==> src/rtl/tsc_capture_sequencer.sv <==
// Trigger-surround capture sequencer: ADC handshake, ring-buffer writes, pre/post
// trigger windows, threshold trigger with timestamp, and hand-off to serial readout.
module tsc_capture_sequencer #(
  parameter int unsigned DATA_W  = 8,
  parameter int unsigned ADDR_W  = 5,
  parameter int unsigned TIMER_W = 32
) (
  input  logic               clk,
  input  logic               reset_n,
  input  logic               start,
  input  logic               abort,
  input  logic [DATA_W-1:0]  threshold,
  input  logic [ADDR_W-1:0]  pre_samples,
  output logic               adc_req,
  input  logic               adc_ack,
  input  logic [DATA_W-1:0]  adc_data,
  output logic               buf_we,
  output logic [ADDR_W-1:0]  buf_waddr,
  output logic [DATA_W-1:0]  buf_wdata,
  output logic               rd_req,
  output logic [ADDR_W-1:0]  rd_base,
  input  logic               rd_done,
  output logic               trd,
  output logic [TIMER_W-1:0] trigtm,
  output logic               cd,
  output logic               busy
);

  typedef enum logic [2:0] {
    S_IDLE, S_PREFILL, S_ARMED, S_POST, S_READOUT, S_DONE
  } state_t;

  localparam logic [ADDR_W-1:0] MAX_IDX = '1;

  state_t               r_state, w_next;
  logic [ADDR_W-1:0]    r_wptr, r_fill_cnt, r_post_cnt, r_pre_sat;
  logic [DATA_W-1:0]    r_thr;
  logic [TIMER_W-1:0]   r_timer, r_trigtm;
  logic                 r_trd;

  logic                 w_accept, w_hit, w_arm;
  logic [ADDR_W-1:0]    w_fill_next, w_post_init, w_pre_sat;

  // pre_samples is ADDR_W wide, so it can never exceed DEPTH-1: the clamp is the identity.
  assign w_pre_sat   = pre_samples;
  assign w_accept    = adc_req & adc_ack;
  assign w_hit       = w_accept && (adc_data >= r_thr);
  assign w_arm       = start & ~abort;
  assign w_fill_next = r_fill_cnt + 1'b1;
  assign w_post_init = MAX_IDX - r_pre_sat;

  always_ff @(posedge clk or negedge reset_n) begin
    if (!reset_n) r_state <= S_IDLE;
    else          r_state <= w_next;
  end

  always_comb begin
    w_next  = r_state;
    adc_req = 1'b0;
    rd_req  = 1'b0;
    cd      = 1'b0;
    rd_base = '0;
    case (r_state)
      S_IDLE: begin
        if (w_arm) w_next = (w_pre_sat == '0) ? S_ARMED : S_PREFILL;
      end
      S_PREFILL: begin
        adc_req = 1'b1;
        if (w_accept && (w_fill_next == r_pre_sat)) w_next = S_ARMED;
      end
      S_ARMED: begin
        adc_req = 1'b1;
        if (w_hit) w_next = (w_post_init == '0) ? S_READOUT : S_POST;
      end
      S_POST: begin
        adc_req = 1'b1;
        if (w_accept && (r_post_cnt == ADDR_W'(1))) w_next = S_READOUT;
      end
      S_READOUT: begin
        rd_req  = 1'b1;
        rd_base = r_wptr;
        if (rd_done) w_next = S_DONE;
      end
      S_DONE: begin
        cd     = 1'b1;
        w_next = S_IDLE;
      end
      default: w_next = S_IDLE;
    endcase
    // abort overrides every transition chosen above
    if (abort && (r_state != S_IDLE)) w_next = S_IDLE;
  end

  always_ff @(posedge clk or negedge reset_n) begin
    if (!reset_n) begin
      r_wptr     <= '0;
      r_fill_cnt <= '0;
      r_post_cnt <= '0;
      r_pre_sat  <= '0;
      r_thr      <= '0;
      r_timer    <= '0;
      r_trigtm   <= '0;
      r_trd      <= 1'b0;
    end else if (r_state == S_IDLE) begin
      if (w_arm) begin
        r_thr      <= threshold;
        r_pre_sat  <= w_pre_sat;
        r_wptr     <= '0;
        r_fill_cnt <= '0;
        r_post_cnt <= '0;
        r_timer    <= '0;
        r_trigtm   <= '0;
        r_trd      <= 1'b0;
      end
    end else if (abort) begin
      r_trd <= 1'b0;
    end else begin
      if (r_timer != '1) r_timer <= r_timer + 1'b1;
      if (w_accept) r_wptr <= r_wptr + 1'b1;
      if ((r_state == S_PREFILL) && w_accept) r_fill_cnt <= w_fill_next;
      if ((r_state == S_ARMED) && w_hit) begin
        r_trigtm   <= r_timer;
        r_trd      <= 1'b1;
        r_post_cnt <= w_post_init;
      end
      if ((r_state == S_POST) && w_accept) r_post_cnt <= r_post_cnt - 1'b1;
    end
  end

  assign buf_we    = w_accept;
  assign buf_waddr = r_wptr;
  assign buf_wdata = w_accept ? adc_data : '0;
  assign trd       = r_trd;
  assign trigtm    = r_trigtm;
  assign busy      = (r_state != S_IDLE);

endmodule

==> config.mk <==
export PLATFORM = asap7
export DESIGN_NAME = tsc_capture_sequencer
export DESIGN_NICKNAME = d
export VERILOG_FILES = /design/src/rtl/tsc_capture_sequencer.sv
export SDC_FILE = /design/constraint.sdc
export NUM_CORES = 1
export LEC_CHECK = 0
export ABC_AREA = 1
export BUFFER_PORTS_ARGS = -buffer_cell BUFx2_ASAP7_75t_R
export CAP_MARGIN = 20
export CORE_MARGIN = 2
export CORE_UTILIZATION = 45
export CORNER = BC
export DETAILED_ROUTE_END_ITERATION = 7
export PLACE_DENSITY = 0.72
export SLEW_MARGIN = 10
export SYNTH_ARGS = -nofsm -noshare
export SYNTH_HDL_FRONTEND = slang
export SYNTH_SLANG_ARGS = --single-unit
==> constraint.sdc <==
# times in ps, capacitances in fF
create_clock -name clk -period 259 [get_ports clk]
set_input_delay 51.8 -clock clk [delete_from_list [all_inputs] [get_ports clk]]
set_output_delay 51.8 -clock clk [all_outputs]
set_load 2 [all_outputs]
# Word-level counts from Yosys, hierarchy flattened

Cells that the tools add are included.

Add/sub/neg operators: 5
$lt $le $gt $ge: 1
Eq/ne operators: 15
Multiplexer cells: 36
Bitwise gates (word level): 3
Reduce and logical (&&, ||, !) cells: 26

Operator list:

| kind                    | count |
|---|---|
| $mux W32                | 7 |
| $mux W5                 | 12 |
| $add A32 B1 Y32 const B | 1 |
| $ne A32 B32 Y1 const B  | 1 |
| $mux W3                 | 7 |
| $ne A3 B3 Y1 const B    | 5 |
| $pmux W3 S5             | 1 |
| $reduce_and A3 Y1       | 5 |
| $add A5 B1 Y5 const B   | 2 |
| $logic_not A5 Y1        | 2 |
| $reduce_bool A3 Y1      | 3 |
| $ge A8 B8 Y1            | 1 |
| $mux W8                 | 1 |
| $reduce_bool A2 Y1      | 4 |
| $logic_and A1 B1 Y1     | 7 |
| $mux W1                 | 7 |
| $eq A3 B2 Y1 const B    | 2 |
| $eq A3 B3 Y1 const B    | 2 |
| $eq A5 B1 Y1 const B    | 1 |
| $eq A5 B5 Y1            | 1 |
| $reduce_and A5 Y1       | 1 |
| $sub A5 B1 Y5 const B   | 1 |
| $sub A5 B5 Y5 const A   | 1 |
| $reduce_and A2 Y1       | 2 |
| 8 further kinds         | 9 |

Flip-flop bits (word level): 96
Input bits: 27
Output and inout port bits: 56
Word-level logic and storage cells: 95

# Depth between registers and ports, before layout

Gate-level depths: netlist (run 1).

Depth in word-level cells: 10
Mapped depth: 10
Gate-level depth less buffers: 10

# Worst setup path after synthesis (run 1)

Ideal clock, no wire load.

Path kind: register -> register
From: reg r_timer[0]
To: reg r_timer[13]
Library setup time: 14.7 ps
Arrival time: 230.1 ps
Data required time: 244.3 ps
Path slack: 14.2 ps
Stages on the path, launching flop included: 10
Buffers on the path: 1
Period minus slack after synthesis: 244.8 ps
Cells stage by stage: DFFASRHQNx1 > NOR2x2 > NAND2x2 > NOR2x2 > NAND3x2 > NOR2x2 > AND3x1 > AOI21x1 > BUFx2 > OA21x2

Cells in the longest elaborated chain, start to end: 4
Elaborated cells on any way between the ends: 7
Those cells by class: 1 x add/sub; 1 x eq/ne; 3 x mux; 2 x reduce/logical

Ends and longest elaborated chain:

| what                   | line | RTL |
|---|---|---|
| start, declared        | 38   | `logic [TIMER_W-1:0] r_timer, r_trigtm;` |
| start signal, assigned | 118  | `if (r_timer != '1) r_timer <= r_timer + 1'b1;` |
| $add A32 B1 Y32        | 118  |  |
| $mux W32               | 118  |  |
| $mux W32               | 115  | `end else if (abort) begin` |
| $mux W32               | 104  | `end else if (r_state == S_IDLE) begin` |

Several ways; a longest one is shown, not always the timed one. The select of a mux whose other input is x is not followed.
A chain may end at the register's enable or synchronous reset.

# Final worst setup path (run 1)

From: reg r_state[0]
To: out busy

Cells in the longest elaborated chain, start to end: 1

Ends and longest elaborated chain:

| what                   | line | RTL |
|---|---|---|
| start, declared        | 35   | `state_t r_state, w_next;` |
| start signal, assigned | 54   | `else r_state <= w_next;` |
| $reduce_bool A3 Y1     | 135  | `assign busy = (r_state != S_IDLE);` |
| end, declared          | 26   | `output logic busy` |

Every way passes these cells.

==> flow_summary.yaml, run 1 <==
cells_and_area:
  fin_area_um2: 108
  register_area_um2: 36.4
  nNetsFinal: 946
  drive_above_1_share: 0.228
  syn_to_final_growth_pct: 18.3
  final.fill_count: 1098
  final_common_cell: "NOR2x1"
  multi_input_area_um2: 48.2
  layout_common_cells: "NOR2x1 (121), INVx1 (117), DFFASRHQNx1 (96), TIEHIx1 (96), BUFx2 (84)"
  n_antenna_cell: 0
  final_util: 0.543
grt:
  grt_pass1_wl_um: 2920
  overflow: 0
  grt_util_all_layers: 0.0649
  grt_max_degree: 85
  grt_pass1_vias: 5935
floorplan:
  core_area_um2: 199
  die_y_um: 18.3
  start_util: 0.459
  ios: 83
  row_count: 52
  die-area_um2: 334
  die_w_um: 18.3
critical_path:
  max_stage_delay_ps: 55
  path_max_fanout: 22
  end_kind: "primary output"
  cp.arrival_ps: 201
  worstSetupStartpoint: "r_state[0]"
  reg2reg_from: "r_state[0]"
  cp-start-kind: "register"
  r2r_cells: 8
  worst_ep_required_time_ps: 207
  critPathKind: "reg2out"
  path_cells: "NAND2x2 -> NOR2x2 -> INVx1 -> BUFx10 -> BUFx2"
  cp_slowest_cell: "DFFASRHQNx1"
place:
  place_area_um2: 106
  io_buffers: 82
  hpwl_um: 1340
  post-place-ws_ps: 18.3
  place_congestion: 0.559
yosys:
  async_reset_ff_frac: 1.00
  ys_ff_latch: 96
  ys_seq_area_frac: 0.397
  synth_area_per_cell_um2: 0.126
  synth_area_um2: 91.6
  synth_cell_type_count: 32
  synthCells: 724
  ys.warnings.count: 1
  synth_flop_cell: "DFFASRHQNx1"
clocking:
  path_clk_slew_ps: 24
  cts_tree: "built"
  cts_sinks: 96
  cts_buffers: 9
  cts-root-buf: "BUFx4"
  cts_buffer_depth: 2
  htreeDepth: 3
  insertion_delay_ps: 51
power_and_ir_drop:
  p_per_area_mw_per_mm2: 31100
  leakage_uw: 0.0531
  irDropWorstVdd_mv: 6.83
  p_total_uw: 3370
routing:
  detail_route.iter0.violations: 211
  drc: 0
  routed_wl_um: 1770
  m3WireLength_um: 826
  routed_via_density: 6.35
  vias: 6526
  avgRoutedWirePerCell_um: 1.72
  drt-m2-wl_um: 733
  routed-wl-m4_um: 151
  antenna_left: 0
  drt_first_pass_iters: 3
sta:
  period_needed_ps: 253
  drv_slew: 0
  finalHoldViolCount: 0
  fin_skew_ps: 4.66
  grt_setup_unrepaired: "false"
  period_share: 0.977
  worstMarginPinSlew_ps: 139
  timing.final.ws_setup_ps: 6.01
  relSlewSlack: 0.565
  max_freq_mhz: 3950
  setup_viol: 0
  finalSetupTns_ps: 0
hold_path:
  min_path_type: "in2async"
run_status:
  outcome: "finished, final reports clean"
run:
  maxCapViolations: 0
cell families (layout without fill, tap and decap cells):
| group | after synthesis | in the layout | synth area share |
|---|---|---|---|
| AO/OA/AOI/OAI | 177 | 177 | 0.203 |
| XOR/XNOR | 18 | 18 | 0.0315 |
| buffers and inverters | 143 | 248 | 0.0779 |
| flip-flops | 96 | 96 | 0.397 |
| other | 1 | 96 | 0.000478 |
| AND/OR/NAND/NOR | 289 | 289 | 0.290 |
power breakdown:
group,switching (uW),total [uW],internal [uW]
logic,1110,1960,855
clock network,214,346,132
registers,235,1060,826
critical path, delay by kind of cell, from the launching register on:
kind          cells  cell delay [ps]
simple gates      2               32
flops             1               55
buf+inv           3               59
state kept, by name (all words and copies together), names as in the netlist:
| register | cells |
|---|---|
| trigtm | 32 |
| r_state | 3 |
| r_post_cnt | 5 |
| r_timer | 32 |
| r_pre_sat | 5 |
| buf_waddr | 5 |
| r_thr | 8 |
| trd | 1 |
| r_fill_cnt | 5 |
cell type report:
class | instances | share of cell area
multi-input cells | 484 | 0.445
flip-flops and latches | 96 | 0.336
repair buffers | 115 | 0.0854
inverters | 117 | 0.0472
tie cells | 96 | 0.0388
well taps | 104 | 0.0280
clock buffers | 11 | 0.0113
clock inverters | 5 | 0.00875
layer usage:
layer,vias up,part of all wire,track usage
M1,2579,-,-
M2,3571,0.41,0.155
M3,313,0.47,0.123
M4,63,0.085,0.0189
M5,0,0.032,0.0211
M6,0,0,0
M7,-,0,0
through the flow:
stage          hold WS (ps)  cells
6_report               11.1   1028
3_5_place_dp           42.6   1009
4_1_cts                9.47   1028
3_3_place_gp           42.5   1009
5_1_grt                8.10   1028
2_1_floorplan          34.9    819
worst paths after layout:
| check | to | slack [ps] |
|---|---|---|
| min in group clk | r_thr[6] | 11 |
| hold reg to reg | r_post_cnt[1] | 43 |
| hold / removal | trigtm[4] | 11 |
| setup / recovery | busy | 6 |
| setup reg to reg | r_timer[13] | 6 |
| max in group asynchronous | buf_waddr[3] | 165 |
synthesized netlist by cell type, drive strengths merged (3+ instances only):
master	instances	area share
DFFASRHQN	96	0.40
OAI21	36	0.046
NAND3	9	0.017
OA21	16	0.018
AND3	33	0.032
OA211	4	0.0051
OR4	3	0.0033
OR2	4	0.0038
XOR2	14	0.025
XNOR2	4	0.0070
AOI21	39	0.050
AO22	3	0.0043
AND2	29	0.028
NAND2	77	0.074
NOR2	126	0.12
BUF	26	0.022
AO32	3	0.0038
INV	117	0.056
OR3	3	0.0029
AO21	71	0.068
repair_timing:
item,CTS,global route
setup buffers,2,0
setup endpoints to repair,12,8
hold endpoints to repair,4,0
gates resized for setup,1,3
pin swaps,0,1
gates cloned,0,0
hold buffers,1,0
Note: power is estimated with default switching activity, not from simulation.
==> inputs of run 2 (changes only) <==
- CORE_MARGIN: 2 -> not set
==> run 2 against run 1 <==
Compared with the run above:
- sequential share of layout area grew 0.30 points
- final cell count down 0.68%
- sequential power about the same
- clock power down 10%
- die area is 21% lower
- clock skew is 0.26 ps lower
==> flow_summary.yaml, run 2 (same netlist as run 1, synthesis figures left out) <==
run_status:
  outcome: "finished, final reports clean"
critical_path:
  r2r_cells: 10
  path_cells: "NAND2x2 -> AND3x4 -> BUFx3 -> AND2x2 -> BUFx2"
  cp_slowest_cell: "DFFASRHQNx1"
  reg2reg_from: "r_timer[2]"
  critical_path_buf_inv_count: 2
  max_stage_delay_ps: 53
  path_delay_family: "simple AND/OR/NAND/NOR gates"
  critPathKind: "reg2out"
  cp-start-kind: "register"
  path_max_fanout: 10
  reg2reg_to: "r_timer[28]"
  r2r_slack_ps: 13
  cp.arrival_ps: 198
  worst_ep_required_time_ps: 207
  end_kind: "primary output"
floorplan:
  die_w_um: 16.3
  ios: 83
  die-area_um2: 265
  start_util: 0.459
  core_area_um2: 199
  die_y_um: 16.3
  row_count: 52
place:
  hpwl_um: 1240
  place_area_um2: 105
  io_buffers: 82
  dpl.cell_count: 1002
  place_congestion: 0.534
hold_path:
  min_delay_path_depth: 2
  min_path_type: "in2reg"
  holdCritStartpoint: "threshold[5]"
  hold_end: "r_thr[5]"
power_and_ir_drop:
  irDropWorstVdd_mv: 6.06
  p_per_area_mw_per_mm2: 30700
  p_total_uw: 3300
  leakage_uw: 0.0522
clocking:
  htreeDepth: 3
  cts_tree: "built"
  cts_sinks: 96
  insertion_delay_ps: 51
  cts_buffer_depth: 2
  cts-root-buf: "BUFx4"
  path_clk_slew_ps: 20
  cts_buffers: 9
  cts_hold_buf: 0
sta:
  period_share: 0.966
  finalSetupTns_ps: 0
  setup_viol: 0
  fin_skew_ps: 4.40
  finalHoldViolCount: 0
  worstMarginPinSlew_ps: 91.8
  max_freq_mhz: 4000
  grt_setup_unrepaired: "false"
  drv_slew: 0
  relSlewSlack: 0.713
  period_needed_ps: 250
routing:
  drt-m2-wl_um: 666
  routed_wl_um: 1640
  routed-wl-m4_um: 113
  m3WireLength_um: 808
  avgRoutedWirePerCell_um: 1.61
  drc: 0
  vias: 6358
  antenna_left: 0
  detail_route.iter0.violations: 137
  routed_via_density: 6.23
  drt_first_pass_iters: 4
grt:
  overflow: 0
  grt_util_all_layers: 0.0789
  grt_max_degree: 44
  grt_pass1_wl_um: 2760
  grt_pass1_vias: 5978
cells_and_area:
  syn_to_final_growth_pct: 17.3
  instances_no_fill: 1021
  fin_area_um2: 107
  drive_above_1_share: 0.222
  nNetsFinal: 939
  final_common_cell: "NOR2x1"
  n_antenna_cell: 0
  layout_common_cells: "NOR2x1 (121), INVx1 (117), DFFASRHQNx1 (96), TIEHIx1 (96), BUFx2 (83)"
run:
  maxCapViolations: 0
run 2: cell types whose count changed in the layout (fill, tap and decap cells not counted), moves of 2 or more:
cell,change
INVx4,+3
BUFx6f,+2
INVx3,+2
BUFx3,-7
INVx5,-3
run 2: worst reg2reg max path, stage delays in order, from the launching register on:
cell and delay [ps]:
DFFASRHQNx1 47, INVx1 19, NAND2x2 19, NOR2x2 19, NAND3x2 19, NOR2x2 13
AND3x1 18, AOI21x1 19, BUFx6f 27, NOR2x1 23, AOI21x1 11
run 2: layout make-up:
class / count / area (um^2)
Clock buffer: 10 / 0.991
Clock inverter: 6 / 0.729
Fill cell: 1130 / 92.0
Inverter: 117 / 5.12
Multi-Input combinational cell: 484 / 48.3
Sequential cell: 96 / 36.4
Tap cell: 104 / 3.03
Tie cell: 96 / 4.20
Timing Repair Buffer: 108 / 8.66
run 2: layer usage:
layer / share of wire / track usage
M7: 0 / 0
M3: 0.49 / 0.156
M5: 0.033 / 0.0250
M6: 0 / 0
M4: 0.069 / 0.0198
M2: 0.41 / 0.186
run 2: stage by stage:
stage               hold slack (ps)  utilization  worst slack, ps
finish                         12.9        0.539             8.90
detailed placement             43.5        0.528             15.4
global placement               43.5        0.528             18.3
global route                   9.07        0.539            0.529
floorplan                      34.9            -             14.2
CTS                            10.7        0.538             1.93
run 2: repair_timing:
action                                 4_1_cts  5_1_grt
pin swaps                                    0        1
setup endpoints to repair                    9        9
gates resized for setup                      1        1
endpoints found under the hold margin        0        0
setup buffers                                2        1
run 2: worst max path at each step:
stage                               to  cells past startpoint  slack [ps]         from
after floorplan            r_timer[13]                      9          14   r_timer[0]
after global placement       trigtm[4]                     10          18  adc_data[7]
after detailed placement     trigtm[9]                     10          15  adc_data[7]
after CTS                         busy                      5           2   r_state[0]
after global routing      buf_wdata[2]                      5         0.5   r_state[0]
final                     buf_wdata[6]                      5           9   r_state[0]
run 2: report_power, final:
part	internal, uW	switching (uW)
combinational	837	1090
clock	104	206
sequential	825	240
total	1770	1540
==> inputs of run 3 (changes only) <==
- CELL_PAD_IN_SITES_DETAIL_PLACEMENT: not set -> 1
- CELL_PAD_IN_SITES_GLOBAL_PLACEMENT: not set -> 1
- PLACE_DENSITY: 0.72 -> 0.86
==> run 3 against run 2 <==
Compared with the run above:
- fmax fell by 0.82%
- critical path depth rose by 5
- combinational power rose by 2%
- first-iteration DRC count rose by 15%
- sequential power barely moved
- sequential share of layout area fell by 0.31 points
- via count rose by 3.2%
- count of clock-buffer cells in the layout rose by 1
- critical path type is now reg2reg
- largest cell class unchanged
==> flow_summary.yaml, run 3 (same netlist as run 1, synthesis figures left out) <==
sta:
  finalSetupTns_ps: 0
  drv_slew: 0
  finalHoldViolCount: 0
  worstMarginPinSlew_ps: 115
  period_share: 0.974
  setup_viol: 0
  fin_skew_ps: 3.90
  relSlewSlack: 0.641
  max_freq_mhz: 3970
  period_needed_ps: 252
  grt_setup_unrepaired: "true"
critical_path:
  r2r_cells: 10
  cp.arrival_ps: 289
  critPathKind: "reg2reg"
  max_stage_delay_ps: 51
  path_delay_family: "simple AND/OR/NAND/NOR gates"
  r2r_slack_ps: 7
  path_max_fanout: 24
  cp_slowest_cell: "DFFASRHQNx1"
  worst_ep_required_time_ps: 295
  reg2reg_from: "r_timer[4]"
  path_cells: "NOR2x1 -> NAND2x1 -> NOR2x2 -> NAND3x2 -> NOR2x2 -> AND3x1 -> AOI21x1 -> BUFx3 -> NOR2x1 -> AOI21x1"
  end_kind: "register"
  critical_path_buf_inv_count: 1
  cp-start-kind: "register"
  reg2reg_to: "r_timer[11]"
grt:
  grt_util_all_layers: 0.0872
  grt_max_degree: 33
  overflow: 0
  grt_pass1_vias: 6324
  grt_pass1_wl_um: 3020
hold_path:
  hold_end: "r_thr[4]"
  min_delay_path_depth: 2
  holdCritStartpoint: "threshold[4]"
  min_path_type: "in2reg"
power_and_ir_drop:
  leakage_uw: 0.0532
  power_switching_uw: 1560
  combPwrFrac: 0.582
  irDropWorstVdd_mv: 5.91
  p_per_area_mw_per_mm2: 31200
  pwr-share-clk: 0.104
  p_sw_frac: 0.461
  p_total_uw: 3390
  intPower_uw: 1830
  seqPwrFrac: 0.314
place:
  place_area_um2: 106
  io_buffers: 82
  hpwl_um: 1410
  place_congestion: 0.546
clocking:
  cts_sinks: 96
  postCtsSetupRepairBufs: 0
  cts_buffer_depth: 2
  cts_buffers: 9
  htreeDepth: 3
  insertion_delay_ps: 50
  path_clk_slew_ps: 22
  cts_tree: "built"
  cts-root-buf: "BUFx4"
floorplan:
  ios: 83
  die_w_um: 16.3
  die_y_um: 16.3
  core_area_um2: 199
  start_util: 0.459
  row_count: 52
  die-area_um2: 265
cells_and_area:
  n_antenna_cell: 0
  syn_to_final_growth_pct: 18.4
  final_common_cell: "NOR2x1"
  drive_above_1_share: 0.230
  final_util: 0.544
  layout_common_cells: "NOR2x1 (120), INVx1 (116), DFFASRHQNx1 (96), TIEHIx1 (96), BUFx2 (82)"
  fin_area_um2: 108
  nNetsFinal: 945
run:
  maxCapViolations: 0
routing:
  routed_wl_um: 1820
  drt_first_pass_iters: 3
  antenna_left: 0
  detail_route.iter0.violations: 157
  vias: 6561
  avgRoutedWirePerCell_um: 1.77
  drc: 0
  routed_via_density: 6.39
run_status:
  outcome: "finished, final reports clean"
run 3: cell types whose count changed in the layout (fill, tap and decap cells not counted):
cell	change
INVx1	-1
BUFx12	+2
NOR2x2	+1
NOR2x1	-1
BUFx2	-1
BUFx6f	+1
BUFx3	+5
run 3: cell type report:
type | instances | area [um^2]
fillers | 1502 | 91.0
inverters | 117 | 5.16
clock inverters | 5 | 0.642
repair buffers | 114 | 9.24
well taps | 104 | 3.03
tie cells | 96 | 4.20
multi-input cells | 484 | 48.3
clock buffers | 11 | 1.39
flip-flops and latches | 96 | 36.4
run 3: worst max-delay path by stage:
stage	from	endpoint	slack, ps	cells past startpoint
floorplan	r_timer[0]	r_timer[13]	14	9
finish	r_timer[4]	r_timer[11]	7	10
global placement	adc_data[7]	trigtm[16]	18	10
detailed placement	adc_data[7]	trigtm[23]	14	10
global route	r_state[1]	busy	-2	4
CTS	r_state[1]	buf_wdata[4]	0.4	5
run 3: power by group through the flow:
stage / Sequential, uW / Combinational, uW / Clock (uW)
floorplan: 1060 / 1610 / 0
global placement: 1070 / 1950 / 0
detailed placement: 1080 / 1970 / 0
CTS: 1070 / 1980 / 358
global route: 1080 / 2070 / 372
finish: 1060 / 1970 / 351
run 3: per-stage QoR:
step	hold WS [ps]	instances	setup WS [ps]
floorplan	34.9	819	14.2
detailed placement	42.9	1012	14.4
global placement	42.3	1012	17.6
global route	8.54	1027	-1.70
finish	12.3	1027	6.83
CTS	9.89	1028	0.356
run 3: timing repair:
item,in CTS,in global routing
hold buffers,0,0
pin swaps,1,1
setup endpoints to repair,14,14
gates resized for setup,3,3
run 3: layer usage:
metal	vias up	track usage	wire, um
M4	65	0.0196	104
M5	0	0.0297	63
M2	3669	0.201	738
M6	0	0	0
M7	-	0	0
M1	2577	-	-
M3	250	0.176	914
run 3: worst reg2reg max path, stage by stage, from the launching register on:
cell,delay (ps)
DFFASRHQNx1,51
NOR2x1,18
NAND2x1,18
NOR2x2,18
NAND3x2,18
NOR2x2,12
AND3x1,17
AOI21x1,13
BUFx3,34
NOR2x1,28
AOI21x1,12
